`config.mk`:
```
export PLATFORM = ihp-sg13g2
export DESIGN_NAME = multi_train_fault_monitor
export DESIGN_NICKNAME = d
export VERILOG_FILES = /design/src/rtl/multi_train_fault_monitor.sv
export SDC_FILE = /design/constraint.sdc
export NUM_CORES = 1
export LEC_CHECK = 0
export BUFFER_PORTS_ARGS = -buffer_cell sg13g2_buf_2
export CAP_MARGIN = 5
export CORE_MARGIN = 18
export CORE_UTILIZATION = 33
export DETAILED_ROUTE_END_ITERATION = 10
export PLACE_DENSITY = 0.53
export SLEW_MARGIN = 20
export SYNTH_ARGS = -nofsm -noshare
export SYNTH_HDL_FRONTEND = slang
export SYNTH_SLANG_ARGS = --single-unit
```
`constraint.sdc`:
```
create_clock -name clk -period 3.25 [get_ports clk]
set_clock_uncertainty 0.15 [all_clocks]
set_input_delay 0.325 -clock clk [delete_from_list [all_inputs] [get_ports clk]]
set_output_delay 0.325 -clock clk [all_outputs]
set_load 0.005 [all_outputs]
```
`src/rtl/multi_train_fault_monitor.sv`:
```
// Per-train fault monitor: classifies each channel's booked-seat count and fare,
// debounces faults (OK/SUSPECT/FAULT/HEALING) and counts new fault episodes.
module multi_train_fault_monitor #(
  parameter int N_TRAINS  = 4,
  parameter int CNT_W     = 4,
  parameter int FARE_W    = 10,
  parameter int MAX_SEATS = 9,
  parameter int MAX_FARE  = 900,
  parameter int PERSIST   = 2,
  parameter int HEAL      = 4,
  parameter int EVT_W     = 8
) (
  input  logic                       clk,
  input  logic                       rst,
  input  logic [N_TRAINS-1:0]        sample_valid,
  input  logic [N_TRAINS*CNT_W-1:0]  booked_count,
  input  logic [N_TRAINS*FARE_W-1:0] fare,
  input  logic [N_TRAINS-1:0]        fault_clr,
  output logic [N_TRAINS-1:0]        fault_flag,
  output logic [N_TRAINS-1:0]        healing,
  output logic [2*N_TRAINS-1:0]      fault_cause,
  output logic                       any_fault,
  output logic [EVT_W-1:0]           fault_events
);

  localparam int MAX_PH = (PERSIST > HEAL) ? PERSIST : HEAL;
  localparam int CW     = $clog2(MAX_PH + 1);
  localparam int NW     = $clog2(N_TRAINS + 1);
  localparam int SUM_W  = EVT_W + NW;

  localparam logic [CW-1:0]    PERSIST_C = CW'(PERSIST);
  localparam logic [CW-1:0]    HEAL_C    = CW'(HEAL);
  localparam logic [31:0]      SEAT_LIM  = 32'(MAX_SEATS);
  localparam logic [31:0]      FARE_LIM  = 32'(MAX_FARE);
  localparam logic [EVT_W-1:0] EVT_MAX   = '1;

  typedef enum logic [1:0] {
    ST_OK      = 2'd0,
    ST_SUSPECT = 2'd1,
    ST_FAULT   = 2'd2,
    ST_HEALING = 2'd3
  } state_t;

  logic [N_TRAINS-1:0] entry_v;
  logic [N_TRAINS-1:0] flag_v;
  logic [N_TRAINS-1:0] heal_v;

  // sample_valid[i] qualifies channel i's count/fare for exactly this cycle; there is
  // no back-pressure, and an invalid cycle leaves that channel's state untouched.
  for (genvar i = 0; i < N_TRAINS; i++) begin : g_ch
    logic [CNT_W-1:0]  cnt_in;
    logic [FARE_W-1:0] fare_in;
    logic [1:0]        bits;
    logic              is_bad;
    logic              is_good;
    state_t            state_q, state_d;
    logic [CW-1:0]     cnt_q, cnt_d, cnt_inc;
    logic [1:0]        cause_q, cause_d;
    logic              entry;
    logic              flag;
    logic              heal;

    assign cnt_in  = booked_count[i*CNT_W +: CNT_W];
    assign fare_in = fare[i*FARE_W +: FARE_W];
    assign bits    = {(32'(fare_in) > FARE_LIM), (32'(cnt_in) > SEAT_LIM)};
    assign is_bad  = sample_valid[i] & (|bits);
    assign is_good = sample_valid[i] & ~(|bits);
    assign cnt_inc = cnt_q + CW'(1);

    always_ff @(posedge clk or negedge rst) begin
      if (!rst) begin
        state_q <= ST_OK;
        cnt_q   <= '0;
        cause_q <= '0;
      end else begin
        state_q <= state_d;
        cnt_q   <= cnt_d;
        cause_q <= cause_d;
      end
    end

    // Clear wins over any sample; entry marks OK/SUSPECT -> FAULT only, never relapses.
    always_comb begin
      state_d = state_q;
      cnt_d   = cnt_q;
      cause_d = cause_q;
      entry   = 1'b0;
      if (fault_clr[i]) begin
        state_d = ST_OK;
        cnt_d   = '0;
        cause_d = '0;
      end else begin
        unique case (state_q)
          ST_OK: begin
            if (is_bad) begin
              cause_d = bits;
              if (PERSIST == 1) begin
                state_d = ST_FAULT;
                cnt_d   = '0;
                entry   = 1'b1;
              end else begin
                state_d = ST_SUSPECT;
                cnt_d   = CW'(1);
              end
            end
          end
          ST_SUSPECT: begin
            if (is_bad) begin
              cause_d = cause_q | bits;
              if (cnt_inc == PERSIST_C) begin
                state_d = ST_FAULT;
                cnt_d   = '0;
                entry   = 1'b1;
              end else begin
                cnt_d = cnt_inc;
              end
            end else if (is_good) begin
              state_d = ST_OK;
              cnt_d   = '0;
              cause_d = '0;
            end
          end
          ST_FAULT: begin
            if (is_bad) begin
              cause_d = cause_q | bits;
            end else if (is_good) begin
              if (HEAL == 1) begin
                state_d = ST_OK;
                cnt_d   = '0;
                cause_d = '0;
              end else begin
                state_d = ST_HEALING;
                cnt_d   = CW'(1);
              end
            end
          end
          ST_HEALING: begin
            if (is_bad) begin
              state_d = ST_FAULT;
              cnt_d   = '0;
              cause_d = cause_q | bits;
            end else if (is_good) begin
              if (cnt_inc == HEAL_C) begin
                state_d = ST_OK;
                cnt_d   = '0;
                cause_d = '0;
              end else begin
                cnt_d = cnt_inc;
              end
            end
          end
          default: begin
            state_d = ST_OK;
            cnt_d   = '0;
            cause_d = '0;
          end
        endcase
      end
    end

    always_comb begin
      flag = 1'b0;
      heal = 1'b0;
      case (state_q)
        ST_FAULT:   flag = 1'b1;
        ST_HEALING: begin
          flag = 1'b1;
          heal = 1'b1;
        end
        default: begin
          flag = 1'b0;
          heal = 1'b0;
        end
      endcase
    end

    assign entry_v[i]         = entry;
    assign flag_v[i]          = flag;
    assign heal_v[i]          = heal;
    assign fault_cause[2*i +: 2] = cause_q;
  end

  assign fault_flag = flag_v;
  assign healing    = heal_v;
  assign any_fault  = |flag_v;

  logic [EVT_W-1:0] events_q, events_d;
  logic [NW-1:0]    n_entry;
  logic [SUM_W-1:0] evt_sum;

  // Simultaneous entries are summed in one cycle, then clamped at all-ones.
  always_comb begin
    n_entry = '0;
    for (int j = 0; j < N_TRAINS; j++) begin
      n_entry = n_entry + NW'(entry_v[j]);
    end
    evt_sum  = SUM_W'(events_q) + SUM_W'(n_entry);
    events_d = (evt_sum > SUM_W'(EVT_MAX)) ? EVT_MAX : evt_sum[EVT_W-1:0];
  end

  always_ff @(posedge clk or negedge rst) begin
    if (!rst) events_q <= '0;
    else      events_q <= events_d;
  end

  assign fault_events = events_q;

endmodule

```
==> After elaboration in Yosys (flattened, before gate mapping) <==
Cells that the tools add are included.
{ "totals": {"elab_cells": 260, "reg_bits": 36, "output_inout_bits": 25} }
{ "classes": {"mux": 137, "n_bitwise": 16, "n_lt_le_gt_ge": 9, "eq_ne": 52, "addsub": 8, "reduce_logical": 25} }
{ "op_table": {"columns": ["operator", "count"], "rows": [
  ["$mux 2", 60],
  ["$mux 3", 40],
  ["$ne 4x4->1 const B", 16],
  ["$pmux 2 s4", 8],
  ["$ne 3x3->1 const B", 16],
  ["$pmux 3 s4", 4],
  ["$gt 10x10->1 const B", 4],
  ["$reduce_and 5->1", 8],
  ["$reduce_and 7->1", 4],
  ["$mux 1", 24],
  ["$eq 2x2->1 const B", 8],
  ["$gt 4x4->1 const B", 4],
  ["$reduce_or 2->1", 8],
  ["$add 3x1->3 const B", 4],
  ["$eq 3x2->1 const B", 4],
  ["$eq 3x3->1 const B", 4],
  ["$add 8x3->9", 1],
  ["$gt 9x8->1 const B", 1],
  ["$and 1x1->1", 8],
  ["$eq 2x1->1 const B", 4],
  ["$logic_not 2->1", 4],
  ["$mux 8", 1],
  ["$or 2x2->2", 4],
  ["$not 1->1", 4],
  ["other kinds (4)", 4]
]} }

==> Logic depth before layout (Yosys ltp) <==
Gate-level depths: netlist of run 1.
{ "depth": {"word_depth": 12, "depth_mapped": 9, "ltp_nobuf": 8} }

==> Worst setup path after synthesis of run 1 <==
No wires, ideal clock.
{ "synth_timing": {"path_kind": "in2reg", "startpoint": "input port sample_valid[2]", "endpoint": "register events_q[6], in the netlist fault_events[6]", "setup_time_ps": 122, "t_arrival_ps": 1583, "path_stages": 9, "t_required_ps": 2978, "slack_ps": 1395, "n_path_buf": 1, "path_cell_list": "buf_2 nand2b_1 or4_1 a21oi_2 nand4_1 a221oi_1 a21oi_2 nor4_2 mux2_1"} }
{ "synth_via": {"elab_chain_cells": 9} }
{ "synth_lines": {"columns": ["element", "line_no", "source"], "rows": [
  ["start: declaration", "15", "input logic [N_TRAINS-1:0] sample_valid,"],
  ["$and 1x1->1 *", "66", "assign is_bad = sample_valid[i] & (|bits);"],
  ["$mux 1 *", "108", "if (is_bad) begin"],
  ["$mux 1 *", "93", "unique case (state_q)"],
  ["$mux 1 *", "88", "if (fault_clr[i]) begin"],
  ["$add 2x1->3 *", "195", "n_entry = n_entry + NW'(entry_v[j]);"],
  ["$add 3x1->3 *", "195", null],
  ["$add 8x3->9 *", "197", "evt_sum = SUM_W'(events_q) + SUM_W'(n_entry);"],
  ["$gt 9x8->1", "198", "events_d = (evt_sum > SUM_W'(EVT_MAX)) ? EVT_MAX : evt_sum[EVT_W-1:0];"],
  ["$mux 8 *", "198", null],
  ["net events_d[6]", "187", "logic [EVT_W-1:0] events_q, events_d;"],
  ["end signal: assignment", "203", "else events_q <= events_d;"],
  ["end: declaration", "187", null]
]} }
Mark *: on every way through the listed nets, which the timed path passes. The rest lies on a longest branch.
A chain may end at the register's enable or synchronous reset.

==> Worst setup path after layout of run 1 <==
{ "layout_timing": {"startpoint": "register g_ch[0].cnt_q[0]", "endpoint": "register events_q[6], in the netlist fault_events[6]"} }
{ "layout_via": {"elab_chain_cells": 12} }
{ "layout_lines": {"columns": ["element", "line_no", "source"], "rows": [
  ["start: declaration", "57", "logic [CW-1:0] cnt_q, cnt_d, cnt_inc;"],
  ["start signal: assignment", "77", "cnt_q <= cnt_d;"],
  ["$add 3x1->3 *", "68", "assign cnt_inc = cnt_q + CW'(1);"],
  ["$eq 3x2->1 *", "110", "if (cnt_inc == PERSIST_C) begin"],
  ["$mux 1 *", "110", null],
  ["$mux 1 *", "108", null],
  ["$mux 1 *", "93", null],
  ["$mux 1 *", "88", null],
  ["$add 1x1->2 *", "195", null],
  ["$add 2x1->3 *", "195", null],
  ["$add 3x1->3 *", "195", null],
  ["$add 8x3->9 *", "197", null],
  ["$gt 9x8->1", "198", null],
  ["$mux 8 *", "198", null],
  ["net events_d[6]", "187", null]
]} }
Marked as above.

==> results.yml, run 1 <==
clock_tree:
  cts_buffer_depth: 2
  cts-root-buf: "buf_4"
  hold_buffers: 0
  clk_pin_slew_worst_paths_ns: 0.04
  numCtsBuffers: 9
  clk_latency_ns: 0.23
  cts.sinks: 36
  postCtsSetupBuffers: 0
  cts_resized: 0
  cts_tree: "done"
  cts_htree_levels: 3
route:
  antenna_left: 0
  wl_mm: 10.3
  routed-wl-metal4_um: 116
  drc: 0
  drtPass1Iterations: 4
  drt_iter0_drc: 114
  route.metal3.wl_mm: 4.20
  dr_total_vias: 2597
  wl_per_cell_um: 23.5
  drt-metal2-wl_mm: 5.95
  avgViaCountPerCell: 5.94
floorplanning:
  die_w_um: 156
  dieArea_um2: 24200
  initial_core_util_pct: 33.8
  tap_cells: 0
  rows: 31
  fp.coreArea_um2: 13900
  ios: 91
  die_h_um: 156
global_routing:
  gr-total-overflow: 0
  grt_pass1_wl_mm: 16.1
  grt_max_degree: 9
  antenna_found_initial: 0
  grtUsageTotal_pct: 5.78
  grt_pass1_vias: 2671
yosys:
  synth_cell_types: 34
  netlist_area_um2: 4720
  synthCells: 339
  ys_warn_count: 1
  syn_area_per_cell_um2: 13.9
  ys.flop_type: "dfrbpq_1"
  synthesis.nets: 405
  ys_ff_latch: 36
  ys_seq_area_share_pct: 37.4
finish:
  fin_area_um2: 5600
  final_cell_mix: "buf_2, o21ai_1, nand2_1"
  layout.cells.non_filler: 437
  final_common_cell: "buf_2"
  syn2layout_area_growth_pct: 18.7
  n_antenna_cell: 0
  drive_above_1_share_pct: 24.3
  layout.nets: 501
critical_path:
  crit_required_ns: 3.21
  slowest_delay_ns: 0.23
  crit_type: "reg2reg"
  arrival_ns: 1.98
  cp_common_cell: "a21oi_2"
  cp-endpoint: "fault_events[6]"
  r2r_start: "g_ch[0].cnt_q[0]"
  regToRegEndpoint: "fault_events[6]"
  crit_start: "g_ch[0].cnt_q[0]"
  cp_slowest_cell: "or4_1"
  worstPathCellList: "nand2b_1 -> or4_1 -> a21oi_2 -> buf_1 -> nand4_1 -> a221oi_1 -> a21oi_2 -> nor4_2 -> mux2_1"
  startpoint_type: "flop"
  critPathMaxFanout: 8
  worstSetupEndpointType: "flop"
  worst-r2r-cell-count: 9
  r2r_slack_ns: 1.22
sta:
  worst_slew_pin_slew_ns: 0.358
  maxSlewHeadroom_pct: 85.7
  drv_fanout: 0
  rsz0062_at_grt: "no"
  fmax_mhz: 494
  final_hold_viol_count: 0
  fin_tns_setup_ns: 0
  final-setup-viol-count: 0
  setup_ws_ns: 1.22
  finalCritPeriodShare_pct: 62.3
  period_needed_ns: 2.03
  final-max-slew-violation-count: 0
hold_path:
  hold_path.class: "in2reg"
  hp-start: "fault_clr[0]"
power:
  intPower_mw: 0.825
  comb_power_share_pct: 17.1
  p_leak_nw: 536
  peakVddDrop_mv: 2.94
  p_seq_share_pct: 62.4
  p_per_area_nw_per_um2: 188
  p_sw_share_pct: 21.8
  pwr-share-clk_pct: 20.4
  switchingPower_mw: 0.230
run_status:
  status: "complete, no violations"
placement:
  place_worst_setup_slack_ns: 1.04
  dp_hpwl_mm: 8.38
  routabilityCongestion: 0.484
  placed_cells: 424
  place.port_buffers: 86
  dpl_cell_area_um2: 5450
run:
  drv_cap: 0
how the worst min path moves through the flow:
stage                                    end  slack, ns  cells past startpoint
after floorplan           g_ch[0].cause_q[0]       0.12                      2
after global placement    g_ch[0].cause_q[0]       0.13                      2
after detailed placement  g_ch[0].cause_q[1]       0.13                      2
after CTS                   g_ch[0].cnt_q[0]       0.09                      2
after global routing        g_ch[0].cnt_q[0]       0.08                      2
final                       g_ch[0].cnt_q[0]       0.10                      2
logic make-up after synthesis:
| family | after synthesis | synth area share, % |
|---|---|---|
| AOI/OAI and AO/OA | 96 | 20.9 |
| xor gates and xnor gates | 9 | 2.77 |
| muxes | 9 | 3.46 |
| buffers and inverters | 33 | 5.30 |
| and+or+nand+nor | 156 | 30.2 |
| DFF | 36 | 37.4 |
through the flow:
| step | hold slack (ns) | util (%) | total power [mW] |
|---|---|---|---|
| 2_1_floorplan | 0.120 | - | 0.777 |
| 3_3_place_gp | 0.126 | 39.1 | 0.845 |
| 3_5_place_dp | 0.130 | 39.1 | 0.847 |
| 4_1_cts | 0.0937 | 40.2 | 1.07 |
| 5_1_grt | 0.0847 | 40.2 | 1.11 |
| 6_report | 0.104 | 40.2 | 1.06 |
cells in the mapped netlist, types with 6 or more instances:
| master | instances | area (µm²) |
|---|---|---|
| a21o_1 | 14 | 178 |
| nor3_1 | 13 | 118 |
| or2_1 | 8 | 72.6 |
| nor2_1 | 28 | 203 |
| nand2b_1 | 17 | 154 |
| xnor2_1 | 7 | 102 |
| a21oi_1 | 29 | 263 |
| nor2b_1 | 10 | 90.7 |
| mux2_1 | 9 | 163 |
| nand2_1 | 37 | 269 |
| dfrbpq_1 | 36 | 1760 |
| or4_1 | 7 | 102 |
| nor4_1 | 7 | 76.2 |
| a22oi_1 | 6 | 65.1 |
| nand3_1 | 12 | 109 |
| inv_1 | 18 | 98.0 |
| buf_1 | 11 | 79.8 |
| o21ai_1 | 37 | 336 |
critical path: cells and delay by family (launching register included):
kind | cells | cell delay, ns
flip-flops | 1 | 0.22
buffers and inverters | 1 | 0.17
AO/OA/AOI/OAI | 3 | 0.49
AND/OR/NAND/NOR | 4 | 0.69
multiplexers | 1 | 0.19
layer usage:
layer	share of wire (%)	track usage, %	vias to the layer above
Metal3	41	9.03	28
Metal2	58	14.8	1157
Metal1	-	-	1412
Metal4	1.1	0	0
Metal5	0	0	-
power groups by stage:
stage | clock (mW) | sequential, mW | combinational, mW
after floorplan | 0 | 0.660 | 0.117
after CTS | 0.225 | 0.659 | 0.182
final | 0.216 | 0.659 | 0.181
after detailed placement | 0 | 0.667 | 0.181
after global routing | 0.246 | 0.662 | 0.203
after global placement | 0 | 0.666 | 0.179
layout make-up:
class / count / area [µm²]
fill: 924 / 8350
inverter: 18 / 98.0
clock buffer: 9 / 131
clock inverter: 4 / 21.8
multi-input combinational: 270 / 2710
timing repair buffer: 100 / 882
sequential: 36 / 1760
state kept, by name (all words and copies together), names as in the netlist:
register	flops
g_ch.cnt_q	12
fault_events	8
g_ch.cause_q	8
g_ch.state_q	8
Note: power is estimated with default switching activity, not from simulation.
==> run 2, diff against run 1 <==
clock period = 2.1 ns   (was 3.25 ns; I/O delays follow)
==> run 2 against run 1 <==
  * Setup slack worse by 1.1 ns
  * Critical path depth stayed put
  * Total power up 55%
  * Combinational power is 58% higher
  * Clock power rose by 55%
  * Count of clock-buffer cells in the layout is the same
  * Routed wire length rose by 1.4%
  * Critical endpoint unchanged
  * Largest cell class unchanged
  * Largest power group unchanged
==> results.yml, run 2 (same netlist as run 1, synthesis figures left out) <==
run_status:
  status: "complete, no violations"
power:
  p_sw_share_pct: 21.8
  pwr-share-clk_pct: 20.4
  p_seq_share_pct: 62.2
  comb_power_share_pct: 17.4
  p_leak_nw: 531
  intPower_mw: 1.28
  switchingPower_mw: 0.356
  p_per_area_nw_per_um2: 287
  finalPower_mw: 1.64
  peakVddDrop_mv: 2.28
placement:
  placed_cells: 431
  place.port_buffers: 86
  dp_hpwl_mm: 8.42
  routabilityCongestion: 0.480
  dpl_cell_area_um2: 5500
hold_path:
  hold_path.class: "in2async"
critical_path:
  crit_required_ns: 2.06
  slowest_delay_ns: 0.24
  worstSetupEndpointType: "flop"
  regToRegEndpoint: "fault_events[6]"
  critPathMaxFanout: 6
  r2r_slack_ns: 0.16
  worst-r2r-cell-count: 9
  r2r_start: "g_ch[2].cnt_q[0]"
  crit_type: "reg2reg"
  cp_common_cell: "a21oi_2"
  startpoint_type: "flop"
  worstPathCellList: "nand2b_1 -> or4_1 -> a21oi_2 -> buf_1 -> nand3_1 -> o21ai_1 -> a21oi_2 -> nor4_2 -> mux2_1"
  arrival_ns: 1.90
  cp_slowest_cell: "dfrbpq_1"
sta:
  maxSlewHeadroom_pct: 89.4
  final-setup-viol-count: 0
  rsz0062_at_grt: "no"
  worst_slew_pin_slew_ns: 0.266
  fin_tns_setup_ns: 0
  final-max-slew-violation-count: 0
  final_hold_viol_count: 0
  fmax_mhz: 515
  period_needed_ns: 1.94
  drv_fanout: 0
  finalCritPeriodShare_pct: 92.5
floorplanning:
  die_h_um: 156
  ios: 91
  fp.coreArea_um2: 13900
  die_w_um: 156
  rows: 31
  tap_cells: 0
  initial_core_util_pct: 33.8
  dieArea_um2: 24200
finish:
  syn2layout_area_growth_pct: 20.9
  layout.nets: 511
  max_flop_register: "g_ch.cnt_q"
  n_antenna_cell: 0
  drive_above_1_share_pct: 24.2
  largest_register_ffs: 12
  fin_area_um2: 5710
  final_cell_mix: "buf_2, o21ai_1, nand2_1"
  layout.cells.non_filler: 447
  final_common_cell: "buf_2"
global_routing:
  grtUsageTotal_pct: 5.98
  grt_pass1_wl_mm: 16.6
  grt_pass1_vias: 2699
  gr-total-overflow: 0
  grt_max_degree: 9
  antenna_found_initial: 0
route:
  drt_iter0_drc: 162
  drtPass1Iterations: 4
  drc: 0
  wl_mm: 10.4
  wl_per_cell_um: 23.3
  dr_total_vias: 2647
  antenna_left: 0
  avgViaCountPerCell: 5.92
clock_tree:
  cts_tree: "done"
  clk_pin_slew_worst_paths_ns: 0.04
  cts_buffer_depth: 2
  cts.sinks: 36
  cts_htree_levels: 3
  numCtsBuffers: 9
  clk_latency_ns: 0.23
  cts-root-buf: "buf_4"
run:
  drv_cap: 0
[run 2: changes by cell type in the layout (fill, tap and decap cells not counted)]
cell | before | now
nand2b_1 | 17 | 16
buf_1 | 14 | 20
nand2b_2 | 1 | 2
dlygate4sd3_1 | 0 | 3
buf_2 | 86 | 87
[run 2: per-stage QoR]
step                      util [%]  hold slack (ns)  setup slack [ns]
after global placement        39.4            0.128             0.128
after CTS                     40.6         0.000902             0.137
after global routing          40.9           0.0378           0.00723
after floorplan                  -            0.113             0.321
final                         40.9           0.0497             0.158
after detailed placement      39.4            0.128            0.0930
[run 2: worst max path at each step]
stage / start / to / slack, ns / cells after the start
after CTS: g_ch[0].cnt_q[0] / fault_events[6] / 0.14 / 9
after detailed placement: fault_clr[0] / fault_events[6] / 0.09 / 10
final: g_ch[2].cnt_q[0] / fault_events[6] / 0.16 / 9
after global routing: g_ch[0].cnt_q[0] / fault_events[6] / 0.007 / 9
after floorplan: g_ch[0].state_q[1] / fault_events[6] / 0.32 / 9
after global placement: fault_clr[2] / fault_events[6] / 0.13 / 9
[run 2: layer usage]
| metal | GRT usage (%) | vias to the layer above | wire length [µm] |
|---|---|---|---|
| Metal5 | 0 | - | 1 |
| Metal1 | - | 1432 | - |
| Metal2 | 16.2 | 1189 | 6040 |
| Metal3 | 8.67 | 24 | 4290 |
| Metal4 | 0 | 2 | 82 |
[run 2: critical path: cells and delay by family (launching register included)]
kind                   cells  cell delay [ns]
buffers and inverters      1             0.12
AOI/OAI and AO/OA          3             0.44
and+or+nand+nor            4             0.67
DFF                        1             0.24
muxes                      1             0.20
[run 2: timing repair]
item | 4_1_cts | 5_1_grt
setup buffers | 0 | 0
hold buffers | 1 | 2
gates resized for setup | 0 | 2
setup endpoints to repair | 0 | 1
hold endpoints to repair | 1 | 2
[run 2: layout make-up]
| type | instances | area [µm²] |
|---|---|---|
| fill | 929 | 8240 |
| multi-input combinational | 270 | 2710 |
| sequential | 36 | 1760 |
| timing repair buffer | 110 | 983 |
| clock buffer | 9 | 131 |
| inverter | 18 | 98.0 |
| clock inverter | 4 | 21.8 |
[run 2: power groups by stage]
| stage | sequential (mW) | clock, mW | combinational (mW) |
|---|---|---|---|
| 3_5_place_dp | 1.03 | 0 | 0.283 |
| 2_1_floorplan | 1.02 | 0 | 0.180 |
| 4_1_cts | 1.02 | 0.350 | 0.285 |
| 3_3_place_gp | 1.03 | 0 | 0.282 |
| 6_report | 1.02 | 0.334 | 0.286 |
| 5_1_grt | 1.02 | 0.386 | 0.324 |
==> run 3, diff against run 2 <==
==> constraint.sdc (replaced) <==
create_clock -name clk -period 2.1 [get_ports clk]
set_clock_uncertainty 0.15 [all_clocks]
set_input_delay 0.105 -clock clk [delete_from_list [all_inputs] [get_ports clk]]
set_output_delay 0.105 -clock clk [all_outputs]
set_load 0.005 [all_outputs]
==> run 3 against run 2 <==
  * Core utilization grew 0.61 points
  * Design area increased by 1.5%
  * Total power increased by 0.28%
  * Die area did not move
  * Sequential share of layout area down 0.45 points
  * Combinational power increased by 3%
  * First-iteration DRC count decreased by 28%
  * Via count up 0.26%
  * Count of clock-buffer cells in the layout did not move
  * Routed wire length is 0.28% lower
  * Register-to-register slack improved by 0.03 ns
  * Sequential power hardly changed
  * Largest cell class unchanged
==> results.yml, run 3 (same netlist as run 1, synthesis figures left out) <==
run_status:
  status: "complete, no violations"
route:
  dr_total_vias: 2654
  antenna_left: 0
  avgViaCountPerCell: 5.87
  drtPass1Iterations: 4
  wl_per_cell_um: 23.0
  wl_mm: 10.4
  drc: 0
  drt_iter0_drc: 117
placement:
  placed_cells: 426
  dp_hpwl_mm: 8.40
  place.port_buffers: 86
  place_worst_setup_slack_ns: 0.181
  routabilityCongestion: 0.481
  dpl_cell_area_um2: 5460
sta:
  maxSlewHeadroom_pct: 86.1
  worst_slew_pin_slew_ns: 0.348
  period_needed_ns: 2.03
  final-setup-viol-count: 0
  final_hold_viol_count: 0
  fmax_mhz: 492
  final-max-slew-violation-count: 0
  drv_fanout: 0
  setup_ws_ns: 0.0687
  fin_tns_setup_ns: 0
  rsz0062_at_grt: "no"
  finalCritPeriodShare_pct: 96.7
finish:
  drive_above_1_share_pct: 23.7
  syn2layout_area_growth_pct: 22.8
  final_common_cell: "buf_2"
  largest_register_ffs: 12
  layout.nets: 516
  fin_area_um2: 5800
  layout.cells.non_filler: 452
  n_antenna_cell: 0
  fillCellCount: 903
  max_flop_register: "g_ch.cnt_q"
  final_cell_mix: "buf_2, o21ai_1, nand2_1"
  final_util_pct: 41.5
power:
  intPower_mw: 1.29
  p_seq_share_pct: 61.9
  p_leak_nw: 533
  p_sw_share_pct: 21.5
  peakVddDrop_mv: 2.57
  p_per_area_nw_per_um2: 284
  switchingPower_mw: 0.354
  pwr-share-clk_pct: 20.1
  comb_power_share_pct: 18.0
critical_path:
  arrival_ns: 1.99
  startpoint_type: "input pin"
  worstSetupEndpointType: "flop"
  critPathMaxFanout: 7
  crit_type: "in2reg"
  crit_required_ns: 2.06
global_routing:
  grtUsageTotal_pct: 5.83
  antenna_found_initial: 0
  gr-total-overflow: 0
  grt_pass1_vias: 2646
  grt_max_degree: 9
  grt_pass1_wl_mm: 16.1
floorplanning:
  dieArea_um2: 24200
  tap_cells: 0
  fp.coreArea_um2: 13900
  die_h_um: 156
  die_w_um: 156
  ios: 91
  initial_core_util_pct: 33.8
  rows: 31
clock_tree:
  cts_buffer_depth: 2
  cts_htree_levels: 3
  cts-root-buf: "buf_4"
  clk_pin_slew_worst_paths_ns: 0.04
  clk_latency_ns: 0.22
  cts_tree: "done"
  cts.sinks: 36
  numCtsBuffers: 9
run:
  drv_cap: 0
hold_path:
  hold_path.class: "in2reg"
-- run 3: cell count changes in the layout (fill, tap and decap cells not counted), sizes merged --
cell,previous run,this run
dlygate4sd3,3,9
buf,116,115
-- run 3: power by group through the flow --
stage | clock network [mW] | logic [mW] | registers, mW
floorplan | 0 | 0.180 | 1.02
global placement | 0 | 0.280 | 1.03
detailed placement | 0 | 0.283 | 1.03
CTS | 0.348 | 0.295 | 1.02
global route | 0.378 | 0.330 | 1.02
finish | 0.331 | 0.296 | 1.02
-- run 3: path summary, 6_finish.rpt --
kind / slack [ns] / startpoint / endpoint / cells past startpoint
max in group asynchronous: 0.95 / rst / g_ch[3].cnt_q[2] / 4
worst min register to register: 0.14 / g_ch[0].cause_q[1] / g_ch[0].cause_q[1] / 2
worst max-delay path: 0.07 / fault_clr[2] / fault_events[4] / 12
worst max register to register: 0.19 / g_ch[0].cnt_q[0] / fault_events[4] / 10
worst min-delay path: 0.03 / sample_valid[1] / g_ch[1].cause_q[0] / 4
min in group asynchronous: 0.30 / rst / fault_events[1] / 2
-- run 3: final cells by class --
cell class	count	area [µm²]	area share, %
Sequential cell	36	1760	30.4
Multi-Input combinational cell	270	2710	46.7
Timing Repair Buffer	115	1070	18.5
Clock buffer	9	131	2.25
Inverter	18	98.0	1.69
Clock inverter	4	21.8	0.376
-- run 3: what timing repair did --
| item | 4_1_cts | 5_1_grt |
|---|---|---|
| endpoints found under the setup margin | 0 | 4 |
| setup buffers | 0 | 4 |
| hold endpoints to repair | 17 | 0 |
| hold buffers | 9 | 0 |
| gates resized for setup | 0 | 1 |
-- run 3: critical path, cell delays in order --
cell,delay (ns)
dlygate4sd3_1,0.36
buf_2,0.11
nand2b_1,0.13
or4_1,0.23
a21oi_2,0.11
buf_1,0.12
nand3_1,0.13
o21ai_1,0.16
a21oi_2,0.14
buf_1,0.10
nor3_1,0.12
mux2_1,0.18
-- run 3: routing by layer --
metal   track usage [%]  wire length, µm
Metal4           0.0761              188
Metal5                0                0
Metal3             8.49             4090
Metal2             15.6             6100
-- run 3: per-stage QoR --
stage	hold slack, ns	power (mW)
after floorplan	0.00772	1.20
after global placement	0.123	1.31
after detailed placement	0.123	1.31
after CTS	0.0229	1.66
after global routing	0.0397	1.73
final	0.0324	1.64
